--- src/rtl/regfile_pkg.sv ---
// Shared defaults and operand types for the register file and its consumers in decode/datapath.
package regfile_pkg;

  localparam int unsigned DefDw    = 8;
  localparam int unsigned DefDepth = 8;
  localparam int unsigned DefNrd   = 2;
  localparam int unsigned DefAw    = $clog2(DefDepth);

  typedef logic [DefAw-1:0] reg_addr_t;
  typedef logic [DefDw-1:0] reg_data_t;

endpackage

--- src/rtl/reg_scoreboard.sv ---
// Write-pending scoreboard: one busy bit per register plus a registered count of busy registers.
module reg_scoreboard
  import regfile_pkg::*;
#(
  parameter int unsigned DEPTH   = DefDepth,
  parameter bit          ZERO_R0 = 1'b0,
  localparam int unsigned AW     = $clog2(DEPTH),
  localparam int unsigned CW     = $clog2(DEPTH + 1)
) (
  input  logic             Clk,
  input  logic             Reset_n,
  input  logic             SetEn,
  input  logic [AW-1:0]    SetAddr,
  input  logic             Wen,
  input  logic [AW-1:0]    Wd,
  output logic [DEPTH-1:0] Busy,
  output logic [CW-1:0]    PendCnt
);

  logic [DEPTH-1:0] busy_q, busy_d;
  logic [CW-1:0]    cnt_q, cnt_d;
  logic             wr_ok, set_ok;

  assign wr_ok  = Wen   && !(ZERO_R0 && (Wd == '0));
  assign set_ok = SetEn && !(ZERO_R0 && (SetAddr == '0));

  // Set is applied after the clear so a new producer wins over the resolving write.
  always_comb begin
    busy_d = busy_q;
    if (wr_ok) begin
      busy_d[Wd] = 1'b0;
    end
    if (set_ok) begin
      busy_d[SetAddr] = 1'b1;
    end
    cnt_d = '0;
    for (int i = 0; i < int'(DEPTH); i++) begin
      cnt_d = cnt_d + CW'(busy_d[i]);
    end
  end

  always_ff @(posedge Clk or negedge Reset_n) begin
    if (!Reset_n) begin
      busy_q <= '0;
      cnt_q  <= '0;
    end else begin
      busy_q <= busy_d;
      cnt_q  <= cnt_d;
    end
  end

  assign Busy    = busy_q;
  assign PendCnt = cnt_q;

endmodule

--- src/rtl/regfile_sb.sv ---
// Multi-read-port register file with optional write-through bypass, hard-wired r0 and an
// integrated write-pending scoreboard for RAW hazard stalls.
module regfile_sb
  import regfile_pkg::*;
#(
  parameter int unsigned DW      = DefDw,
  parameter int unsigned DEPTH   = DefDepth,
  parameter int unsigned NRD     = DefNrd,
  parameter bit          BYPASS  = 1'b1,
  parameter bit          ZERO_R0 = 1'b0,
  localparam int unsigned AW     = $clog2(DEPTH),
  localparam int unsigned CW     = $clog2(DEPTH + 1)
) (
  input  logic                    Clk,
  input  logic                    Reset_n,
  input  logic                    Wen,
  input  logic [AW-1:0]           Wd,
  input  logic [DW-1:0]           Wdat,
  input  logic                    SetEn,
  input  logic [AW-1:0]           SetAddr,
  input  logic [NRD-1:0][AW-1:0]  Ra,
  output logic [NRD-1:0][DW-1:0]  Rdat,
  output logic [NRD-1:0]          RBusy,
  output logic [CW-1:0]           PendCnt
);

  logic [DW-1:0]    mem_q [DEPTH];
  logic [DEPTH-1:0] busy;
  logic             wr_ok;

  assign wr_ok = Wen && !(ZERO_R0 && (Wd == '0));

  always_ff @(posedge Clk or negedge Reset_n) begin
    if (!Reset_n) begin
      for (int i = 0; i < int'(DEPTH); i++) begin
        mem_q[i] <= '0;
      end
    end else if (wr_ok) begin
      mem_q[Wd] <= Wdat;
    end
  end

  reg_scoreboard #(
    .DEPTH   (DEPTH),
    .ZERO_R0 (ZERO_R0)
  ) u_scoreboard (
    .Clk     (Clk),
    .Reset_n (Reset_n),
    .SetEn   (SetEn),
    .SetAddr (SetAddr),
    .Wen     (Wen),
    .Wd      (Wd),
    .Busy    (busy),
    .PendCnt (PendCnt)
  );

  // Forwarded data is the resolving write, so a bypassed port never reports busy.
  // Outputs are forced low while in reset so a pending write cannot leak through the bypass.
  always_comb begin
    Rdat  = '0;
    RBusy = '0;
    for (int p = 0; p < int'(NRD); p++) begin
      Rdat[p]  = mem_q[Ra[p]];
      RBusy[p] = busy[Ra[p]];
      if (BYPASS && wr_ok && (Wd == Ra[p])) begin
        Rdat[p]  = Wdat;
        RBusy[p] = 1'b0;
      end
      if (!Reset_n || (ZERO_R0 && (Ra[p] == '0))) begin
        Rdat[p]  = '0;
        RBusy[p] = 1'b0;
      end
    end
  end

endmodule

--- config.mk ---
export PLATFORM = ihp-sg13g2
export DESIGN_NAME = regfile_sb
export DESIGN_NICKNAME = d
export VERILOG_FILES = /design/src/rtl/regfile_pkg.sv /design/src/rtl/reg_scoreboard.sv /design/src/rtl/regfile_sb.sv
export SDC_FILE = /design/constraint.sdc
export NUM_CORES = 1
export LEC_CHECK = 0
export ABC_AREA = 0
export BUFFER_PORTS_ARGS = -buffer_cell sg13g2_buf_2
export CAP_MARGIN = 20
export CORE_UTILIZATION = 45
export CTS_CLUSTER_SIZE = 4
export DETAILED_ROUTE_END_ITERATION = 8
export MAX_ROUTING_LAYER = Metal4
export PLACE_DENSITY_LB_ADDON = 0.05
export SYNTH_ARGS = -nofsm -noshare
export SYNTH_HDL_FRONTEND = slang
export SYNTH_SLANG_ARGS = --single-unit
--- constraint.sdc ---
create_clock -name Clk -period 1.9 [get_ports Clk]
set_input_delay 0.38 -clock Clk [delete_from_list [all_inputs] [get_ports Clk]]
set_output_delay 0.38 -clock Clk [all_outputs]
set_load 0.05 [all_outputs]
--- ihp-sg13g2_excerpts/config.mk ---
# Excerpt of ihp-sg13g2/config.mk
# The design's config.mk overrides what is set with ?=.
export DONT_USE_CELLS += \
sg13g2_lgcp_1 \
sg13g2_sighold \
sg13g2_slgcp_1 \
sg13g2_dfrbp_2
export MIN_ROUTING_LAYER    ?= Metal2
export MAX_ROUTING_LAYER    ?= Metal5
--- ihp-sg13g2_excerpts/tech.lef ---
# Excerpt of ihp-sg13g2/lef/sg13g2_tech.lef
LAYER Metal1
  TYPE ROUTING ;
  DIRECTION HORIZONTAL ;
  PITCH 0.42 ;
  WIDTH 0.16 ;
END Metal1
LAYER Metal2
  TYPE ROUTING ;
  DIRECTION VERTICAL ;
  PITCH 0.48 ;
  WIDTH 0.20 ;
END Metal2
LAYER Metal3
  TYPE ROUTING ;
  DIRECTION HORIZONTAL ;
  PITCH 0.42 ;
  WIDTH 0.20 ;
END Metal3
LAYER Metal4
  TYPE ROUTING ;
  DIRECTION VERTICAL ;
  PITCH 0.48 ;
  WIDTH 0.20 ;
END Metal4
LAYER Metal5
  TYPE ROUTING ;
  DIRECTION HORIZONTAL ;
  PITCH 0.42 ;
  WIDTH 0.20 ;
END Metal5
# Excerpt of ihp-sg13g2/lef/sg13g2_stdcell.lef
SITE CoreSite
  CLASS CORE ;
  SIZE 0.48 BY 3.78 ;
END CoreSite
--- ihp-sg13g2_excerpts/setRC.tcl ---
# Excerpt of ihp-sg13g2/setRC.tcl
# kohm/um and pF/um, for estimates until the routed wires are extracted.
set_layer_rc -layer Metal2 -resistance 2.53519E-03 -capacitance 1.69121E-04
set_layer_rc -layer Metal3 -resistance 1.54329E-03 -capacitance 1.82832E-04
set_layer_rc -layer Metal4 -resistance 6.31424E-04 -capacitance 1.66454E-04
set_layer_rc -layer Metal5 -resistance 6.84051E-04 -capacitance 8.57431E-05
set_wire_rc -signal -resistance 2.07259E-03 -capacitance 1.73072E-04
set_wire_rc -clock -resistance 2.48603E-03 -capacitance 1.44812E-04
--- ihp-sg13g2_excerpts/cells.lib ---
/* Parts of the Liberty data used for synthesis and timing (excerpt, values as in the source).
   Cells: for some kinds of gate, the type with the most total area after synthesis of the first
   run. It also covers part of the worst setup path after synthesis of the first run. Some of that
   path's arcs have their delay table, in full. The other tables are samples, cut to their first
   index points. Everything else is left out. */
/* ihp-sg13g2/lib/sg13g2_stdcell_typ_1p20V_25C.lib */
library (sg13g2_stdcell_typ_1p20V_25C) {
  delay_model : table_lookup;
  capacitive_load_unit (1,pf);
  leakage_power_unit : "1pW";
  time_unit : "1ns";
  voltage_unit : "1V";
  input_threshold_pct_fall : 50;
  input_threshold_pct_rise : 50;
  nom_temperature : 25;
  nom_voltage : 1.2;
  output_threshold_pct_fall : 50;
  output_threshold_pct_rise : 50;
  slew_lower_threshold_pct_fall : 20;
  slew_lower_threshold_pct_rise : 20;
  slew_upper_threshold_pct_fall : 80;
  slew_upper_threshold_pct_rise : 80;
  operating_conditions (sg13g2_stdcell_typ_1p20V_25C) {
    process : 1;
    temperature : 25;
    voltage : 1.2;
  }
  lu_table_template (TIMING_DELAY_7x7ds1) {
    variable_1 : input_net_transition;
    variable_2 : total_output_net_capacitance;
  }
  power_lut_template (passive_POWER_7x1ds1) {
    variable_1 : input_transition_time;
  }
  cell (sg13g2_buf_1) {
    area : 7.2576;
    pin (X) {
      direction : "output";
      function : "A";
      max_capacitance : 0.3;
      timing () {
        related_pin : "A";
        timing_sense : positive_unate;
        timing_type : combinational;
        cell_rise (TIMING_DELAY_7x7ds1) {
          index_1 ("0.0186, 0.0966, 0.174, 0.3294, 0.6408, 1.263, 2.5074");
          index_2 ("0.001, 0.0234, 0.039, 0.0648, 0.108, 0.18, 0.3");
          values ( \
            "0.0497009, 0.115315, 0.158891, 0.230819, 0.350969, 0.551218, 0.884669", \
            "0.0829743, 0.149228, 0.192875, 0.26469, 0.385024, 0.585176, 0.91895", \
            "0.103788, 0.170779, 0.214343, 0.286279, 0.406452, 0.606907, 0.940268", \
            "0.132908, 0.202704, 0.246186, 0.317797, 0.437829, 0.63809, 0.971759", \
            "0.172056, 0.249008, 0.292117, 0.363637, 0.483223, 0.683356, 1.01661", \
            "0.224761, 0.315172, 0.358203, 0.429152, 0.5489, 0.747993, 1.08054", \
            "0.295565, 0.406667, 0.45348, 0.525325, 0.64542, 0.845755, 1.1786" \
          );
        }
      }
    }
    pin (A) {
      direction : "input";
      capacitance : 0.00226339;
      rise_capacitance : 0.00229273;
      fall_capacitance : 0.00223405;
    }
  }
  cell (sg13g2_dfrbpq_1) {
    area : 48.9888;
    cell_leakage_power : 510.516;
    pin (Q) {
      direction : "output";
      function : "IQ";
      max_capacitance : 0.3;
    }
    pin (CLK) {
      direction : "input";
      capacitance : 0.00276968;
      rise_capacitance : 0.00296935;
      fall_capacitance : 0.00253673;
      internal_power () {
        rise_power (passive_POWER_7x1ds1) {
          index_1 ("0.0186, 0.0966");
          values ( \
            "0.0110468, 0.0106605" \
          );
        }
      }
    }
    pin (D) {
      direction : "input";
      capacitance : 0.00141962;
      rise_capacitance : 0.00140953;
      fall_capacitance : 0.00142972;
    }
    pin (RESET_B) {
      direction : "input";
      capacitance : 0.00508666;
      rise_capacitance : 0.00509659;
      fall_capacitance : 0.00507838;
    }
    ff (IQ,IQN) {
      clear : "RESET_B'";
      clocked_on : "CLK";
      next_state : "D";
    }
  }
  cell (sg13g2_mux4_1) {
    area : 38.1024;
    cell_leakage_power : 464.975;
    pin (X) {
      direction : "output";
      function : "(A0*(!S0*!S1))+(A1*(S0*!S1))+(A2*(!S0*S1))+(A3*(S0*S1))";
      max_capacitance : 0.3;
    }
    pin (A0) {
      direction : "input";
      capacitance : 0.0027824;
      rise_capacitance : 0.00282588;
      fall_capacitance : 0.00273892;
    }
    pin (A1) {
      direction : "input";
      capacitance : 0.00275974;
      rise_capacitance : 0.00280055;
      fall_capacitance : 0.00271894;
    }
    pin (A2) {
      direction : "input";
      capacitance : 0.00278105;
      rise_capacitance : 0.0028228;
      fall_capacitance : 0.0027393;
    }
    pin (A3) {
      direction : "input";
      capacitance : 0.00284281;
      rise_capacitance : 0.00288339;
      fall_capacitance : 0.00280222;
    }
    pin (S0) {
      direction : "input";
      capacitance : 0.00824878;
      rise_capacitance : 0.00983066;
      fall_capacitance : 0.0066669;
    }
    pin (S1) {
      direction : "input";
      capacitance : 0.00501805;
      rise_capacitance : 0.0050733;
      fall_capacitance : 0.0049628;
    }
  }
  cell (sg13g2_nand2_1) {
    area : 7.2576;
    pin (Y) {
      direction : "output";
      function : "!(A*B)";
      max_capacitance : 0.3;
      timing () {
        related_pin : "B";
        timing_sense : negative_unate;
        timing_type : combinational;
        cell_fall (TIMING_DELAY_7x7ds1) {
          index_1 ("0.0186, 0.0966, 0.174, 0.3294, 0.6408, 1.263, 2.5074");
          index_2 ("0.001, 0.0234, 0.039, 0.0648, 0.108, 0.18, 0.3");
          values ( \
            "0.0350609, 0.128175, 0.191859, 0.297118, 0.473446, 0.766725, 1.25585", \
            "0.0596944, 0.16506, 0.229528, 0.335047, 0.5114, 0.805367, 1.2942", \
            "0.0739712, 0.196359, 0.264002, 0.370969, 0.547623, 0.84148, 1.33094", \
            "0.0923331, 0.247586, 0.323694, 0.43819, 0.618674, 0.913244, 1.40263", \
            "0.116725, 0.327295, 0.421046, 0.55329, 0.750662, 1.05624, 1.54838", \
            "0.151386, 0.445147, 0.56843, 0.735453, 0.970356, 1.31214, 1.83084", \
            "0.202186, 0.606791, 0.781096, 1.00635, 1.30755, 1.72415, 2.31785" \
          );
        }
      }
    }
    pin (A) {
      direction : "input";
      capacitance : 0.00288593;
      rise_capacitance : 0.00292764;
      fall_capacitance : 0.00284422;
    }
    pin (B) {
      direction : "input";
      capacitance : 0.00297812;
      rise_capacitance : 0.00309603;
      fall_capacitance : 0.0028602;
    }
  }
  cell (sg13g2_o21ai_1) {
    area : 9.072;
    cell_leakage_power : 126.64;
    pin (Y) {
      direction : "output";
      function : "!((A1+A2)*B1)";
      max_capacitance : 0.3;
    }
    pin (A1) {
      direction : "input";
      capacitance : 0.00337155;
      rise_capacitance : 0.00346418;
      fall_capacitance : 0.00327892;
    }
    pin (A2) {
      direction : "input";
      capacitance : 0.0033406;
      rise_capacitance : 0.00352754;
      fall_capacitance : 0.00315366;
    }
    pin (B1) {
      direction : "input";
      capacitance : 0.00320963;
      rise_capacitance : 0.00329962;
      fall_capacitance : 0.00311964;
    }
  }
}
After elaboration in Yosys (flattened, before gate mapping) --
Index checks and enable logic that the tools add are counted.
Storage, ports and cells: register bits after elaboration 76, input bits 24, word-level logic and storage cells 67
Operators by class: add/sub/neg operators 7, order comparisons 10, equal/unequal tests 2, mux-type cells 27, bitwise logic cells 6, reductions and logical operators 5
Operator list (count):
- 8-bit 2-to-1 mux | 11
- 64-bit bitwise mux | 1
- 8-bit binary-select mux with 3-bit select | 2
- 4-bit by 1-bit adder with 4-bit output | 6
- 8-bit demux with 3-bit select | 1
- 3-bit by 4-bit < comparator with 1-bit output, second input constant | 4
- 4-bit >= comparator, second input constant | 3
- 3-bit NOT with 4-bit output | 3
- 8-bit bitwise AND | 1
- 1-bit 2-to-1 mux | 8
- 8-bit NOT | 1
- 8-bit bitwise OR | 1
- 1-bit binary-select mux with 3-bit select | 2
- 1-bit demux with 3-bit select | 2
- 3-bit equality test | 2
- 3-bit by 1-bit >= comparator with 1-bit output, second input constant | 2
- 1-bit logical AND | 5
- 4-bit by 1-bit < comparator with 1-bit output, second input constant | 1
- 1-bit by 1-bit adder with 2-bit output | 1

Longest topological paths before layout --
Gate-level depths: netlist of the first run.
word-level depth 16, depth in mapped cells 13, mapped depth without buffers 11

Hierarchy --
Synthesis of the first run repeated with hierarchy kept, for this count alone.
Second synthesis, totals: cells, all modules 454, area total of the unflattened synthesis 8694.6 um^2
Modules (own cells, without submodules):
- regfile_sb | times used 1, cells an instance 327, area each 6974.6 um^2
- reg_scoreboard | times used 1, cells an instance 127, area each 1720.1 um^2

Worst setup path before layout of the first run --
No wires, ideal clock.
path type input-to-output, from input Ra[5] (netlist name), to output Rdat[10] (netlist name), arrival time 1.797 ns, required time 1.520 ns, slack -0.277 ns, cell stages on the path 7, path buffers 2, cells stage by stage buf_1 -> buf_1 -> mux4_1 -> nand2_1 -> nand3_1 -> o21ai_1 -> nor2b_1
RTL lines:
- start, declared | line regfile_sb.sv:21 | input logic [NRD-1:0][AW-1:0] Ra,
- end, declared | line regfile_sb.sv:22 | output logic [NRD-1:0][DW-1:0] Rdat,

Cells and area after synthesis of the first run, for the excerpt's cell types --
Cells by type:
- dfrbpq_1 | count 76, area of all instances 3723.1 um^2
- mux4_1 | count 36, area of all instances 1371.7 um^2
- o21ai_1 | count 33, area of all instances 299.4 um^2
- buf_1 | count 35, area of all instances 254.0 um^2
- nand2_1 | count 31, area of all instances 225.0 um^2
- other types (31) | count 224, area of all instances 2921.1 um^2
- total | count 435, area of all instances 8794.3 um^2

Cell delays on the worst setup path before layout of the first run --
No wires, ideal clock.
Start of the path: path type input-to-output, arrival at the input port 0.3800 ns
Arc by arc:
- buf_1 | arc A -> X, edge in and out rise -> rise, slew at the input 0.0000 ns, fanout 10, output load 0.0860 pF, arc delay 0.2818 ns, output arrival 0.6618 ns
- buf_1 | arc A -> X, edge in and out rise -> rise, slew at the input 0.3565 ns, fanout 10, output load 0.0936 pF, arc delay 0.4016 ns, output arrival 1.0635 ns
- mux4_1 | arc S0 -> X, edge in and out rise -> rise, slew at the input 0.3876 ns, fanout 1, output load 0.0031 pF, arc delay 0.2510 ns, output arrival 1.3144 ns
- nand2_1 | arc B -> Y, edge in and out rise -> fall, slew at the input 0.0443 ns, fanout 1, output load 0.0029 pF, arc delay 0.0514 ns, output arrival 1.3659 ns
- nand3_1 | arc B -> Y, edge in and out fall -> rise, slew at the input 0.0594 ns, fanout 1, output load 0.0033 pF, arc delay 0.0513 ns, output arrival 1.4172 ns
- o21ai_1 | arc B1 -> Y, edge in and out rise -> fall, slew at the input 0.0391 ns, fanout 1, output load 0.0028 pF, arc delay 0.0442 ns, output arrival 1.4614 ns
- nor2b_1 | arc A -> Y, edge in and out fall -> rise, slew at the input 0.0493 ns, fanout 1, output load 0.0500 pF, arc delay 0.3355 ns, output arrival 1.7969 ns
At the end point: arrival time 1.7969 ns, required time 1.5200 ns, slack -0.2769 ns

==> summary.md, run 1 <==
| Metric | Value |
|---|---|
| Vias in the first global route | 3,983 |
| DRT iter0 DRCs | 222 |
| Register area | 3723 um2 |
| Worst-Skew Late Latency | 290 ps |
| Worst hold margin | 328.2 ps |
| Area taken by multi-input logic gates | 4570 um2 |
| Failing checks | max-fanout violations |
| H-tree depth | 4 |
| Layout area overhead | 17.15% |
| Post-route setup slack | 101.4 ps |
| Synth top area share | 42.34% |
| Tightest Pin Transition | 341.8 ps |
| Synth cell count leaders | dfrbpq_1, mux2_1, mux4_1, buf_1, o21ai_1 |
| DP Cell Count | 521 |
| Setup TNS | 0 ps |
| Total die area | 30,550 um2 |
| Critical path data required time | 1520 ps |
| Initial antenna violation count | 0 |
| Final Setup Violations | 0 |
| TritonCTS clock tree | built |
| Synthesized Nets | 459 |
| Site Rows | 36 |
| Via density | 6.736 |
| Worst R2R Setup Slack | 470 ps |
| # nets final | 564 |
| N_diodes | 0 |
| Min-delay worst type | reg -> reg |
| Sequential area share after synthesis | 42.34% |
| DR WL/cell | 34.29 um |
| VDD IR-drop max | 8180 uV |
| Die span in x | 174.8 um |
| Fill cells | 1,011 |
| GRT Total Usage | 11.85% |
| I/O pins | 46 |
| Outcome | finished, violations left |
| GP Congestion | 0.6035 |
| Final core occ | 54.39% |
| Root buffer cell | buf_8 |
| Finished Layout Cells | 542 |
| First-pass GRT wire length | 28,900 um |
| Pins over their fanout limit | 1 |
| Hold_buf cts | 0 |
| PwrDens | 572.0 nW/um2 |
| DRT Wirelength | 18,580 um |
| Post-synth top area cell | dfrbpq_1 |
| TritonCTS buffer count | 17 |
| Clock Sinks | 76 |
| RSZ-0062 raised after global routing | false |
| CORE AREA | 18,940 um2 |
| Most frequent cell after synthesis | dfrbpq_1 |
| Number of synthesized register bits | 76 |
| Dpl hpwl | 14,190 um |
| Tapcells | 0 |
| Setup CP Type | in -> out |
| Fraction of layout cells with a size suffix above 1 | 19.93% |
| GRT overflow | 0 |
| P_leak | 617.7 nW |
| Top FF cell, synth | dfrbpq_1 |
| Final Hold Viols | 0 |
| Clock buffer depth | 2 |
| Worst Setup End Kind | output pin |
| Port bufs | 45 |
| Height of the die | 174.8 um |
| Max-slew headroom | 86.37% |
| Cell count after synthesis | 435 |
| Cell Area, Synth | 8794 um2 |
| Worst Path Max Fanout | 8 |
| DR vias | 3,651 |
| Tcrit/Tclk final | 94.66% |
| Initial Util | 46.43% |
| Antenna Nets Post-Route | 0 |
| CP startpoint kind | primary input |
| Pre-CTS setup slack | -13.66 ps |
| Synth area leaders | dfrbpq_1, mux4_1, mux2_1 |
| Final Slew Violations | 0 |
| Yosys warns | 1 |
| Crit path DAT | 1420 ps |
| Residual DRC | 0 |
| Largest net degree at the start of global routing | 17 |
| Syn Area/Cell | 20.22 um2 |
| Fmax | 556.0 MHz |
| Yosys cell types | 36 |
| Max-cap violations | 0 |
| Time the worst path needs with I/O delays and setup | 1799 ps |
| First drt pass iteration count | 4 |
| Clock skew | 8.147 ps |
| Clk slew on worst S/H paths | 30 ps |
cells in the final DEF, fill, tap and decap left out, drive strengths merged, types with 13 or more instances in the layout:
cell	count
nand2	33
inv	13
nor2b	23
o21ai	33
mux4	36
mux2	68
dfrbpq	76
buf	148
nand2b	22
nand3	25
power breakdown:
part,internal (mW),total (mW),switching (mW)
registers,2.62,2.79,0.174
clock network,1.26,1.81,0.550
logic,0.644,1.29,0.642
total,4.53,5.89,1.37
critical path, stage by stage:
cell and delay [ps]:
buf_2 90, buf_2 110, xnor2_1 100, nand4_1 140, buf_4 140, buf_4 110, o21ai_1 160, nor2b_2 50
buf_2 140
path summary, 6_finish.rpt:
check	end	depth (start not counted)	start
setup / recovery	Rdat[9]	9	Wd[2]
hold / removal	mem_q[17]	1	mem_q[17]
setup reg to reg	u_scoreboard.PendCnt[2]	9	u_scoreboard.Busy[2]
hold reg to reg	mem_q[17]	1	mem_q[17]
max in group asynchronous	mem_q[12]	4	Reset_n
min in group asynchronous	mem_q[51]	2	Reset_n
layout make-up:
class | instances | area share, %
clock buffers | 17 | 7.274
repair buffers | 131 | 11.36
clock inverters | 4 | 0.2113
inverters | 9 | 0.6516
flip-flops and latches | 76 | 36.14
multi-input cells | 305 | 44.36
cells by family (layout without fill, tap and decap cells):
logic type / after synthesis / count (layout) / synth area share (%)
and+or+nand+nor: 140 / 140 / 14.15
muxes: 104 / 104 / 29.63
DFF: 76 / 76 / 42.34
buffers and inverters: 54 / 161 / 6.355
AOI/OAI and AO/OA: 47 / 47 / 5.219
xor gates and xnor gates: 14 / 14 / 2.311
sequential cells by signal (all words and copies together) (netlist names):
signal                count
mem_q                    64
u_scoreboard.Busy         8
u_scoreboard.PendCnt      4
stage by stage:
stage	cell area, um2	power, mW
after global routing	10300	6.127
after detailed placement	9529	4.095
after CTS	10300	5.923
after floorplan	8871	3.728
after global placement	9529	4.078
final	10300	5.893
what timing repair did:
item / in CTS / in global routing
gates resized for setup: 0 / 1
setup buffers: 0 / 0
endpoints found under the setup margin: 0 / 4
per-layer routing:
layer | GRT usage, % | wire length [um] | share of wire, % | vias up
Metal1 | - | - | - | 1869
Metal3 | 12.98 | 7999 | 43 | 30
Metal4 | 0.1335 | 239 | 1.3 | 0
Metal5 | - | 0 | 0 | -
Metal2 | 22.10 | 10340 | 56 | 1752
No activity file was read; power rests on OpenSTA's default activity.
==> run 2, diff against run 1 <==
Settings changed: BUFFER_PORTS_ARGS -buffer_cell sg13g2_buf_2 to default, DONT_BUFFER_PORTS from default to 1, PLACE_DENSITY from default to 0.65, PLACE_DENSITY_LB_ADDON 0.05 to default.
==> summary.md, run 2 (same netlist as run 1, synthesis figures left out) <==
| Metric | Value |
|---|---|
| Outcome | finished, violations left (unchanged) |
| Failing checks | max-fanout violations (unchanged) |
| CORE AREA | 18,940 um2 (unchanged) |
| Total die area | 30,550 um2 (unchanged) |
| WL Metal4 | 215 um (was 239 um) |
| Pins over their fanout limit | 1 (unchanged) |
| RSZ-0062 raised after global routing | false (unchanged) |
| # nets final | 469 (was 564) |
| Port bufs | 0 (was 45) |
| CP startpoint kind | primary input (unchanged) |
| P_leak | 669.3 nW (was 617.7 nW) |
| Number of flip-flops in the largest register | 64 (unchanged) |
| Reg2Reg Launch Point | u_scoreboard.Busy[1] (was u_scoreboard.Busy[2]) |
| Tapcells | 0 (unchanged) |
| Via density | 7.416 (was 6.736) |
| GRT Total Usage | 10.57% (was 11.85%) |
| Post-CTS Setup Inserts | 0 (unchanged) |
| Largest net degree at the start of global routing | 95 (was 17) |
| Worst Path Max Fanout | 19 (was 8) |
| Clock buffer depth | 2 (unchanged) |
| Fraction of layout cells with a size suffix above 1 | 12.08% (was 19.93%) |
| Tcrit/Tclk final | 90.71% (was 94.66%) |
| Worst R2R Setup Slack | 430 ps (was 470 ps) |
| Hold_buf cts | 0 (unchanged) |
| Critical path data required time | 1520 ps (about the same) |
| Final Hold Viols | 0 (unchanged) |
| Worst hold margin | 202.7 ps (was 328.2 ps) |
| Critical R2R Capture | u_scoreboard.PendCnt[1] (was u_scoreboard.PendCnt[2]) |
| GP Congestion | 0.6330 (was 0.6035) |
| Fmax | 580.2 MHz (was 556.0 MHz) |
| Worst setup path start | Ra[0] (was Wd[2]) |
| Metal3 WL post-DR | 7536 um (was 7999 um) |
| Final Setup Violations | 0 (unchanged) |
| R2R depth | 9 (unchanged) |
| Height of the die | 174.8 um (unchanged) |
| Dpl hpwl | 11,320 um (was 14,190 um) |
| DRT iter0 DRCs | 124 (was 222) |
| N_diodes | 0 (unchanged) |
| H-tree depth | 4 (unchanged) |
| TritonCTS clock tree | built (unchanged) |
| Time the worst path needs with I/O delays and setup | 1724 ps (was 1799 ps) |
| VDD IR-drop max | 5317 uV (was 8180 uV) |
| Final Slew Violations | 0 (unchanged) |
| First drt pass iteration count | 4 (unchanged) |
| DRT Wirelength | 16,510 um (was 18,580 um) |
| Initial Util | 46.43% (unchanged) |
| First-pass GRT wire length | 26,110 um (was 28,900 um) |
| Site Rows | 36 (unchanged) |
| GRT overflow | 0 (unchanged) |
| Antenna Nets Post-Route | 0 (unchanged) |
| Initial antenna violation count | 0 (unchanged) |
| Worst Setup End Kind | output pin (unchanged) |
| Min-delay worst type | in -> async (was reg -> reg) |
| PwrDens | 595.0 nW/um2 (was 572.0 nW/um2) |
| Clock Sinks | 76 (unchanged) |
| Most frequent cells in the layout | dfrbpq_1, mux2_1, mux4_1, o21ai_1, nand2_1 (was dfrbpq_1, mux2_1, buf_1, buf_2, mux4_1) |
| Crit path DAT | 1340 ps (was 1420 ps) |
| Clk slew on worst S/H paths | 30 ps (about the same) |
| Residual DRC | 0 (unchanged) |
| Setup CP Type | in -> out (unchanged) |
| Tightest Pin Transition | 350.8 ps (was 341.8 ps) |
| WL Metal2 | 8752 um (was 10,340 um) |
| Root buffer cell | buf_8 (unchanged) |
| I/O pins | 46 (unchanged) |
| Die span in x | 174.8 um (unchanged) |
| DP Cell Count | 426 (was 521) |
| Vias in the first global route | 3,586 (was 3,983) |
| Finished Layout Cells | 447 (was 542) |
| Biggest register | mem_q (unchanged) |
| CTS resizes | 0 (unchanged) |
| Max-cap violations | 0 (unchanged) |
| Leading cell type in the layout, fill and taps excluded | dfrbpq_1 (unchanged) |
| Layout area overhead | 8.706% (was 17.15%) |
| Setup TNS | 0 ps (unchanged) |
| Max-slew headroom | 86.01% (was 86.37%) |
| TritonCTS buffer count | 17 (unchanged) |
| Worst-Skew Late Latency | 290 ps (about the same) |
| Clock skew | 1.342 ps (was 8.147 ps) |
| DR vias | 3,315 (was 3,651) |
| DR WL/cell | 36.92 um (was 34.29 um) |
-- run 2: cell types whose count changed in the layout (fill, tap and decap cells not counted) --
cell	previous run	this run
buf_1	65	24
buf_4	5	0
buf_8	6	11
buf_2	56	2
-- run 2: critical path: stages --
cell and delay, ps:
xnor2_1 90, nand4_1 160, buf_1 190, buf_1 160, nand3_1 60, o21ai_1 100, nor2b_2 80, buf_8 100
-- run 2: area by class of cell --
| type | instances | area, um2 |
|---|---|---|
| inverters | 9 | 67.13 |
| clock inverters | 4 | 21.77 |
| flip-flops and latches | 76 | 3723 |
| repair buffers | 36 | 428.2 |
| fillers | 983 | 9382 |
| clock buffers | 17 | 749.3 |
| multi-input cells | 305 | 4570 |
-- run 2: per-stage QoR --
| stage | area [um2] | total power [mW] | setup slack, ps | util (%) |
|---|---|---|---|---|
| 3_5_place_dp | 8789 | 3.908 | 61.80 | 46.40 |
| 3_3_place_gp | 8789 | 3.880 | 116.2 | 46.40 |
| 2_1_floorplan | 8871 | 3.728 | 74.40 | - |
| 5_1_grt | 9560 | 5.894 | 87.99 | 50.47 |
| 4_1_cts | 9560 | 5.705 | 145.7 | 50.47 |
| 6_report | 9560 | 5.688 | 176.4 | 50.47 |
-- run 2: report_power, final --
part / internal [mW] / switching, mW
Sequential: 2.62 / 0.221
Clock: 1.26 / 0.527
Combinational: 0.592 / 0.463
-- run 2: worst max path at each step --
stage / slack (ps) / endpoint
after floorplan: 70 / u_scoreboard.PendCnt[1]
after global placement: 120 / u_scoreboard.PendCnt[1]
after detailed placement: 60 / u_scoreboard.PendCnt[2]
after CTS: 150 / Rdat[7]
after global routing: 90 / Rdat[5]
final: 180 / Rdat[7]
-- run 2: layer usage --
metal   share of wire [%]  track usage, %  vias up
Metal1                  -               -     1672
Metal2                 53           18.72     1591
Metal3                 46           12.41       52
Metal4                1.3               0        0
Metal5                  0               -        -
==> run 3, diff against run 2 <==
Settings changed: SYNTH_HIERARCHICAL from default to 1.
==> summary.md, run 3 <==
| Metric | Value |
|---|---|
| Outcome | finished, violations left (unchanged) |
| Failing checks | max-fanout violations (unchanged) |
| P_leak | 653.1 nW (was 669.3 nW) |
| Sequential area share after synthesis | 42.82% (was 42.34%) |
| Highest metal used | Metal4 (unchanged) |
| Crit-path leading delay family | simple AND/OR/NAND/NOR gates (was buffers and inverters) |
| Die span in x | 174 um (was 174.8 um) |
| Worst Path Max Fanout | 13 (was 19) |
| PwrDens | 591.6 nW/um2 (was 595.0 nW/um2) |
| CP peak stage delay | 300 ps (was 190 ps) |
| Worst path bufs/invs | 1 (was 3) |
| CTS resizes | 0 (unchanged) |
| Reg2Reg Launch Point | u_scoreboard/Busy[1] (was u_scoreboard.Busy[1]) |
| WL Metal4 | 462 um (was 215 um) |
| Synthesized Nets | 478 (was 459) |
| I/O pins | 46 (unchanged) |
| Yosys warns | 4 (was 1) |
| TritonCTS buffer count | 17 (unchanged) |
| TritonCTS clock tree | built (unchanged) |
| Pins over their fanout limit | 1 (unchanged) |
| CP max-delay cell | or2_1 (was buf_1) |
| Worst-Skew Late Latency | 290 ps (about the same) |
| Antenna Nets Post-Route | 0 (unchanged) |
| Total die area | 30,280 um2 (was 30,550 um2) |
| Critical path data required time | 1520 ps (about the same) |
| Total power | 5.605 mW (was 5.688 mW) |
| Number of synthesized register bits | 76 (unchanged) |
| Most frequent cells in the layout | dfrbpq_1, o21ai_1, nand2_1, mux4_1, mux2_1 (was dfrbpq_1, mux2_1, mux4_1, o21ai_1, nand2_1) |
| Number of flip-flops in the largest register | 64 (unchanged) |
| Layout area overhead | 8.973% (was 8.706%) |
| DRT iter0 DRCs | 193 (was 124) |
| Yosys cell types | 35 (was 36) |
| CORE AREA | 18,880 um2 (was 18,940 um2) |
| Site Rows | 36 (unchanged) |
| Clock buffer depth | 2 (unchanged) |
| Tcrit/Tclk final | 92.40% (was 90.71%) |
| Setup TNS | 0 ps (unchanged) |
| Final Setup Violations | 0 (unchanged) |
| WL Metal2 | 9092 um (was 8752 um) |
| CP startpoint kind | primary input (unchanged) |
| Synth cell count leaders | dfrbpq_1, o21ai_1, nand2_1, mux4_1, mux2_1 (was dfrbpq_1, mux2_1, mux4_1, buf_1, o21ai_1) |
| Finished Layout Cells | 484 (was 447) |
| Time the worst path needs with I/O delays and setup | 1756 ps (was 1724 ps) |
| Max-slew headroom | 78.77% (was 86.01%) |
| Via density | 7.438 (was 7.416) |
| Leading cell type in the layout, fill and taps excluded | dfrbpq_1 (unchanged) |
| Top FF cell, synth | dfrbpq_1 (unchanged) |
| GP Congestion | 0.6094 (was 0.6330) |
| Max-cap violations | 0 (unchanged) |
| N_diodes | 0 (unchanged) |
| Min-delay worst type | in -> async (unchanged) |
| Worst-path cell chain | xnor2_1 > nand4_1 > or2_1 > o21ai_1 > buf_4 (was xnor2_1 > nand4_1 > buf_1 > buf_1 > nand3_1 > o21ai_1 > nor2b_2 > buf_8) |
| Fill cells | 1,059 (was 983) |
| Initial antenna violation count | 0 (unchanged) |
| Critical R2R Capture | u_scoreboard/PendCnt[3] (was u_scoreboard.PendCnt[1]) |
| First-pass GRT wire length | 26,930 um (was 26,110 um) |
| Biggest register | mem_q (unchanged) |
| GRT overflow | 0 (unchanged) |
| Synth top area share | 42.82% (was 42.34%) |
| RSZ-0062 raised after global routing | false (unchanged) |
| Cell Area, Synth | 8695 um2 (was 8794 um2) |
| Post-synth top area cell | dfrbpq_1 (unchanged) |
| Syn Area/Cell | 19.15 um2 (was 20.22 um2) |
| Height of the die | 174 um (was 174.8 um) |
| Dpl hpwl | 11,830 um (was 11,320 um) |
| Cell count after synthesis | 454 (was 435) |
| Most frequent cell after synthesis | dfrbpq_1 (unchanged) |
| Residual DRC | 0 (unchanged) |
| Worst R2R Setup Slack | 300 ps (was 430 ps) |
| DR vias | 3,600 (was 3,315) |
| Tapcells | 0 (unchanged) |
| Port bufs | 0 (unchanged) |
| DRT Wirelength | 17,140 um (was 16,510 um) |
| Clock skew | 0.8998 ps (was 1.342 ps) |
| Final Hold Viols | 0 (unchanged) |
| Register area | 3723 um2 (unchanged) |
| Area taken by multi-input logic gates | 4380 um2 (was 4570 um2) |
| Metal3 WL post-DR | 7580 um (was 7536 um) |
| Vias in the first global route | 3,767 (was 3,586) |
| Synth area leaders | dfrbpq_1, mux4_1, o21ai_1 (was dfrbpq_1, mux4_1, mux2_1) |
| Clk slew on worst S/H paths | 30 ps (about the same) |
| VDD IR-drop max | 6689 uV (was 5317 uV) |
| Root buffer cell | buf_8 (unchanged) |
| H-tree depth | 4 (unchanged) |
| DR WL/cell | 35.40 um (was 36.92 um) |
| # nets final | 506 (was 469) |
| Largest net degree at the start of global routing | 96 (was 95) |
| Setup CP Type | in -> out (unchanged) |
| Hold_buf cts | 0 (unchanged) |
| Worst Setup End Kind | output pin (unchanged) |
| First drt pass iteration count | 4 (unchanged) |
| Fmax | 569.6 MHz (was 580.2 MHz) |
| Post-CTS Setup Inserts | 0 (unchanged) |
| DP Cell Count | 463 (was 426) |
| Tightest Pin Transition | 532.3 ps (was 350.8 ps) |
| Clock Sinks | 76 (unchanged) |
| R2R depth | 10 (was 9) |
| Initial Util | 46.06% (was 46.43%) |
| Crit path DAT | 1380 ps (was 1340 ps) |
| Final Slew Violations | 0 (unchanged) |
| Fraction of layout cells with a size suffix above 1 | 8.884% (was 12.08%) |
| GRT Total Usage | 10.99% (was 10.57%) |
run 3: final cells by class:
type / instances / area share (%)
inverters: 20 / 1.206
multi-input cells: 323 / 46.23
flip-flops and latches: 76 / 39.30
repair buffers: 44 / 5.132
clock inverters: 4 / 0.2298
clock buffers: 17 / 7.909
run 3: how the worst max path moves through the flow:
stage,startpoint,end,slack (ps),cells after the start
5_1_grt,Ra[3],Rdat[10],80,5
3_5_place_dp,Wd[2],u_scoreboard/PendCnt[3],-60,11
3_3_place_gp,Wd[2],u_scoreboard/PendCnt[3],40,11
2_1_floorplan,Wd[2],u_scoreboard/PendCnt[1],-100,10
6_report,Wd[2],Rdat[13],140,5
4_1_cts,Ra[3],Rdat[10],160,5
run 3: routing by layer:
metal | up-vias | GRT usage, %
Metal2 | 1724 | 19.70
Metal5 | - | -
Metal1 | 1805 | -
Metal4 | 0 | 0.1940
Metal3 | 71 | 12.56
run 3: metrics by stage:
step	instance area (um2)	hold WS, ps	setup slack, ps	utilization, %
2_1_floorplan	8695	271.7	-101.0	-
3_3_place_gp	8704	280.9	41.26	46.11
3_5_place_dp	8704	287.8	-55.37	46.11
4_1_cts	9475	194.3	159.6	50.19
5_1_grt	9475	179.7	77.95	50.19
6_report	9475	190.3	144.3	50.19
run 3: where the power goes:
part | internal (mW) | switching, mW | total (mW)
combinational | 0.528 | 0.468 | 0.996
clock | 1.26 | 0.530 | 1.80
sequential | 2.59 | 0.220 | 2.81
total | 4.39 | 1.22 | 5.61
run 3: cell families after synthesis:
kind of cell | synth area share [%]
simple gates | 13.94
flops | 42.82
compound gates | 11.16
mux | 23.10
xor+xnor | 2.170
buf+inv | 6.803
